$ cat config.mk
export PLATFORM = ihp-sg13g2
export DESIGN_NAME = mem_port_arbiter
export DESIGN_NICKNAME = d
export VERILOG_FILES = /design/src/rtl/mem_port_arbiter.sv
export SDC_FILE = /design/constraint.sdc
export NUM_CORES = 1
export LEC_CHECK = 0
export ABC_AREA = 1
export ABC_CLOCK_PERIOD_IN_PS = 2900
export BUFFER_PORTS_ARGS = -buffer_cell sg13g2_buf_2
export CAP_MARGIN = 5
export CORE_MARGIN = 25
export CORE_UTILIZATION = 23
export DETAILED_ROUTE_END_ITERATION = 7
export GPL_ROUTABILITY_DRIVEN = 0
export PLACE_DENSITY = 0.42
export RECOVER_POWER = 50
export SYNTH_ARGS = -nofsm -noshare
export SYNTH_HDL_FRONTEND = slang
export SYNTH_SLANG_ARGS = --single-unit
$ cat constraint.sdc
create_clock -name clk -period 2.9 [get_ports clk]
set_input_delay 0 -clock clk [delete_from_list [all_inputs] [get_ports clk]]
set_output_delay 0 -clock clk [all_outputs]
set_load 0.01 [all_outputs]
$ cat src/rtl/mem_port_arbiter.sv
// Byte-wide memory port arbiter: the instruction fetcher owns the port by default,
// and data transactions of 1/2/4/8 bytes borrow it one byte per cycle, little-endian.
module mem_port_arbiter #(
  parameter int unsigned ADDR_W    = 64,
  parameter int          FETCH_MIN = 2
) (
  input  logic              clk,
  input  logic              rst,
  input  logic [ADDR_W-1:0] f_addr,
  output logic [7:0]        f_data,
  output logic              f_stall,
  input  logic              d_req,
  input  logic              d_we,
  input  logic [1:0]        d_size,
  input  logic [ADDR_W-1:0] d_addr,
  input  logic [63:0]       d_wdata,
  output logic              d_ack,
  output logic [63:0]       d_rdata,
  output logic              d_busy,
  output logic [ADDR_W-1:0] m_addr,
  input  logic [7:0]        m_rdata,
  output logic [7:0]        m_wdata,
  output logic              m_we
);

  localparam int unsigned GAP_MIN = (FETCH_MIN < 1) ? 1 : FETCH_MIN;
  localparam int unsigned GAP_W   = $clog2(GAP_MIN + 1);
  // The last fetcher-owned cycle before the next latch is spent in IDLE, so GAP
  // itself lasts GAP_MIN-1 cycles (never fewer than the single ack cycle).
  localparam logic [GAP_W-1:0] GAP_LD = GAP_W'((GAP_MIN >= 2) ? GAP_MIN - 2 : 0);

  typedef enum logic [1:0] {
    IDLE = 2'd0,
    DATA = 2'd1,
    GAP  = 2'd2
  } state_t;

  state_t state, state_nx;

  logic              we_q;
  logic [2:0]        last_q;
  logic [2:0]        cnt;
  logic [ADDR_W-1:0] base_q;
  logic [63:0]       wdata_q;
  logic [GAP_W-1:0]  gap_cnt;
  logic              ack_q;
  logic [63:0]       rdata_q;
  logic              latch;
  logic              done;
  logic              in_data;

  always_ff @(posedge clk) begin
    if (rst) begin
      state <= IDLE;
    end else begin
      state <= state_nx;
    end
  end

  always_comb begin
    state_nx = state;
    latch    = 1'b0;
    done     = 1'b0;
    unique case (state)
      IDLE: begin
        if (d_req) begin
          latch    = 1'b1;
          state_nx = DATA;
        end
      end
      DATA: begin
        if (cnt == last_q) begin
          done     = 1'b1;
          state_nx = GAP;
        end
      end
      GAP: begin
        if (gap_cnt == '0) begin
          state_nx = IDLE;
        end
      end
      default: state_nx = IDLE;
    endcase
  end

  assign in_data = (state == DATA);

  always_ff @(posedge clk) begin
    if (rst) begin
      we_q    <= 1'b0;
      last_q  <= '0;
      cnt     <= '0;
      base_q  <= '0;
      wdata_q <= '0;
      gap_cnt <= '0;
      ack_q   <= 1'b0;
      rdata_q <= '0;
    end else begin
      ack_q <= done;

      if (latch) begin
        we_q    <= d_we;
        last_q  <= {d_size == 2'd3, d_size[1], d_size != 2'd0};
        base_q  <= d_addr;
        wdata_q <= d_wdata;
        cnt     <= '0;
        if (!d_we) begin
          rdata_q <= '0;
        end
      end

      if (in_data) begin
        cnt <= cnt + 3'd1;
        if (!we_q) begin
          rdata_q[{cnt, 3'b000} +: 8] <= m_rdata;
        end
      end

      if (done) begin
        gap_cnt <= GAP_LD;
      end else if (state == GAP && gap_cnt != '0) begin
        gap_cnt <= gap_cnt - 1'b1;
      end
    end
  end

  assign f_stall = in_data;
  assign d_busy  = in_data;
  assign m_addr  = in_data ? base_q + ADDR_W'(cnt) : f_addr;
  assign m_we    = in_data & we_q;
  assign m_wdata = wdata_q[{cnt, 3'b000} +: 8];
  assign f_data  = m_rdata;
  assign d_ack   = ack_q;
  assign d_rdata = rdata_q;

endmodule

==> results by group <==
Setup path
  • Startpoint type of the worst setup path: flip-flop
  • Worst reg2reg path depth: 11
  • Flop2flop setup slack: 0.61 ns
  • Setup crit end: m_addr[61]
  • CP Max Fanout: 3
  • CP required: 2.90 ns
  • Nature of the critical path endpoint: primary output
  • Kind of critical path: flip-flop to primary output
  • Worst r2r dst: d_rdata[61]
  • CP startpoint: cnt[0]
  • RR Startpoint: state[0]
  • Crit path DAT: 2.59 ns

Yosys
  • Post-synthesis register bit count: 204
  • Yosys warns: 1
  • Ys flop type: dfrbpq_1
  • Synth area leader: dfrbpq_1
  • Register area share after synthesis: 50.4%
  • Synth top area share: 50.4%
  • Synth cell types: 27
  • Cells after synthesis: 1364
  • Top cells by count, synth: a21oi_1 (243), dfrbpq_1 (204), inv_1 (178)
  • Mapped Area: 0.0198 mm2
  • Synth area leaders: dfrbpq_1 (50%), a21oi_1 (11%), o21ai_1 (7.1%)
  • Cell with the most instances after synthesis: a21oi_1
  • Syn_area_per_cell: 14.5 um2

Routing
  • Post-Route WL: 65100 um
  • DRC: 0
  • Detailed-route via count: 11200
  • DR vias/cell: 5.25
  • Iter 0 DRT Violations: 446
  • ANT nets after route: 0
  • First-pass DRT Iterations: 6
  • Drt wl/cell: 30.5 um
  • DRT Metal2 WL: 35500 um
  • Metal4 wire len: 769 um
  • DR top layer: Metal4
  • Metal3 WL post-DR: 28900 um

STA
  • Clock Skews: 0.00521 ns
  • Min Hold Slack: 0.0433 ns
  • Fmax: 387 MHz
  • Setup-failing EPs final: 0
  • Period Utilization, post-route: 89.2%
  • Max-fanout violation count: 0
  • Fin crit period: 2.59 ns
  • Final hold violation count: 0
  • Fin. max-slew vios: 0
  • Worst-Margin Slew: 0.430 ns
  • RSZ-0062 raised after global routing: no
  • Slew HR: 82.8%

Final layout
  • Layout cell share with drive strength beyond 1: 15.3%
  • Layout Nets: 2342
  • Layout area overhead: 42.9%
  • Fin util: 33.2%
  • Post-Layout Cell Count: 2137
  • Antenna diodes: 0
  • Fill cells: 5781

Clock network
  • Root Driver: buf_16
  • H-tree levels: 2
  • Clock latency on the worst-skew pair: 0.26 ns
  • CTS tree: done
  • Sink Count: 204
  • CTS buffer count: 31
  • Clock Pin Slew Worst Setup and Hold Paths: 0.02 ns
  • Clock buffer depth: 3

Floorplan
  • Die area: 0.118 mm2
  • Tap Cells: 0
  • Die height: 344 um
  • Initial Utilization: 23.3%
  • Die X: 344 um
  • Core area: 0.0852 mm2
  • # IOs: 354
  • Core Rows: 77

Global route
  • Antenna violations before repair: 0
  • Pin count of the biggest net entering global routing: 9
  • Overall routing resource usage: 7.05%
  • First-pass GRT wire length: 93200 um
  • Total gr overflow: 0
  • Vias in the first global route: 11800

Hold path
  • HP Class: input pin to flip-flop

Run status
  • Run status: completed

Power
  • Maximum vdd ir drop: 5070 uV
  • Pleak: 3680 nW
  • Pwr dens: 271 mW/mm2

Placement
  • Detail Placement HPWL: 53600 um
  • DP Cell Count: 1950
  • Number of port buffers: 353

Run
  • Max-cap violations: 0
==> worst min-delay path by stage <==
stage | end | slack [ns] | cells after the start | startpoint
floorplan | f_data[0] | 0.07 | 1 | m_rdata[0]
global placement | f_data[1] | 0.14 | 2 | m_rdata[1]
detailed placement | f_data[1] | 0.14 | 2 | m_rdata[1]
CTS | wdata_q[4] | 0.008 | 3 | d_wdata[4]
global route | wdata_q[4] | 0.03 | 3 | d_wdata[4]
finish | wdata_q[4] | 0.04 | 3 | d_wdata[4]
==> worst max-delay path: stages, from the launching register on <==
cell      delay [ns]
dfrbpq_1        0.19
nand2_2         0.08
o21ai_1         0.14
nand2_2         0.07
nand2_2         0.05
nand4_1         0.15
nor3_2          0.13
nand4_1         0.17
buf_1           0.11
buf_1           0.09
nor2_1          0.10
nand2b_1        0.13
nor4_2          0.20
nand3_1         0.18
nor3_1          0.12
nand3_1         0.11
xnor2_1         0.12
a21oi_1         0.08
buf_2           0.11
==> flip-flops by register name, indices dropped and copies added (netlist names) <==
| signal | flops |
|---|---|
| base_q | 64 |
| last_q | 3 |
| gap_cnt | 2 |
| state | 2 |
| d_rdata | 64 |
| d_ack | 1 |
| wdata_q | 64 |
| cnt | 3 |
| we_q | 1 |
==> power breakdown <==
group | switching (mW) | internal (mW) | total [mW]
sequential | 0.0775 | 4.05 | 4.13
combinational | 0.583 | 0.413 | 0.996
clock | 0.894 | 1.66 | 2.56
==> logic make-up after synthesis <==
group / synth area share [%]
AO/OA/AOI/OAI: 21.0
XOR/XNOR: 3.66
buffers and inverters: 9.30
flip-flops: 50.4
other: 0.0366
AND/OR/NAND/NOR: 15.6
==> what timing repair did <==
action,in CTS,in global routing
hold buffers,132,0
pin swaps,6,10
setup buffers,9,12
resized for setup,1,1
endpoints found under the hold margin,141,0
setup endpoints to repair,18,21
==> cell type report <==
class                   instances  area (um2)  area share, %
multi-input cells             873        7990           28.2
clock buffers                  33        1500           5.28
tie cells                     204        1480           5.23
flip-flops and latches        204       10000           35.3
repair buffers                643        6380           22.5
clock inverters                 1        10.9         0.0384
inverters                     179         976           3.45
==> metal layers <==
metal	up-vias	track usage (%)
Metal3	83	11.3
Metal4	0	0
Metal2	5087	17.6
Metal5	-	0
Metal1	6043	-
==> layout by cell type, fill, tap and decap left out <==
cell / n
buf_1: 231
dlygate4sd3_1: 132
nor4_2: 1
inv_4: 1
tiehi: 204
nand2b_1: 6
dfrbpq_1: 203
buf_16: 33
a21o_1: 2
nor4_1: 5
nor2_1: 124
and2_1: 3
a221oi_1: 13
nor3_2: 6
dfrbpq_2: 1
and3_1: 2
nand2_2: 3
xor2_1: 3
o21ai_1: 156
a21oi_1: 243
buf_2: 278
xnor2_1: 47
nor3_1: 32
nand3_1: 74
nand2_1: 110
inv_1: 178
nor2b_1: 6
buf_4: 2
a22oi_1: 31
nand4_1: 6
inv_2: 1
==> through the flow <==
step / TNS, ns / area, um2 / total power [mW] / setup WS (ns)
floorplan: 0 / 21300 / 4.61 / 0.727
global placement: 0 / 24600 / 5.05 / 0.0682
detailed placement: -0.00874 / 24600 / 5.05 / -0.00874
CTS: 0 / 28400 / 7.75 / 0.0872
global route: 0 / 28300 / 7.98 / 0.00416
finish: 0 / 28300 / 7.68 / 0.315
Power figures use the tool's default switching activity.
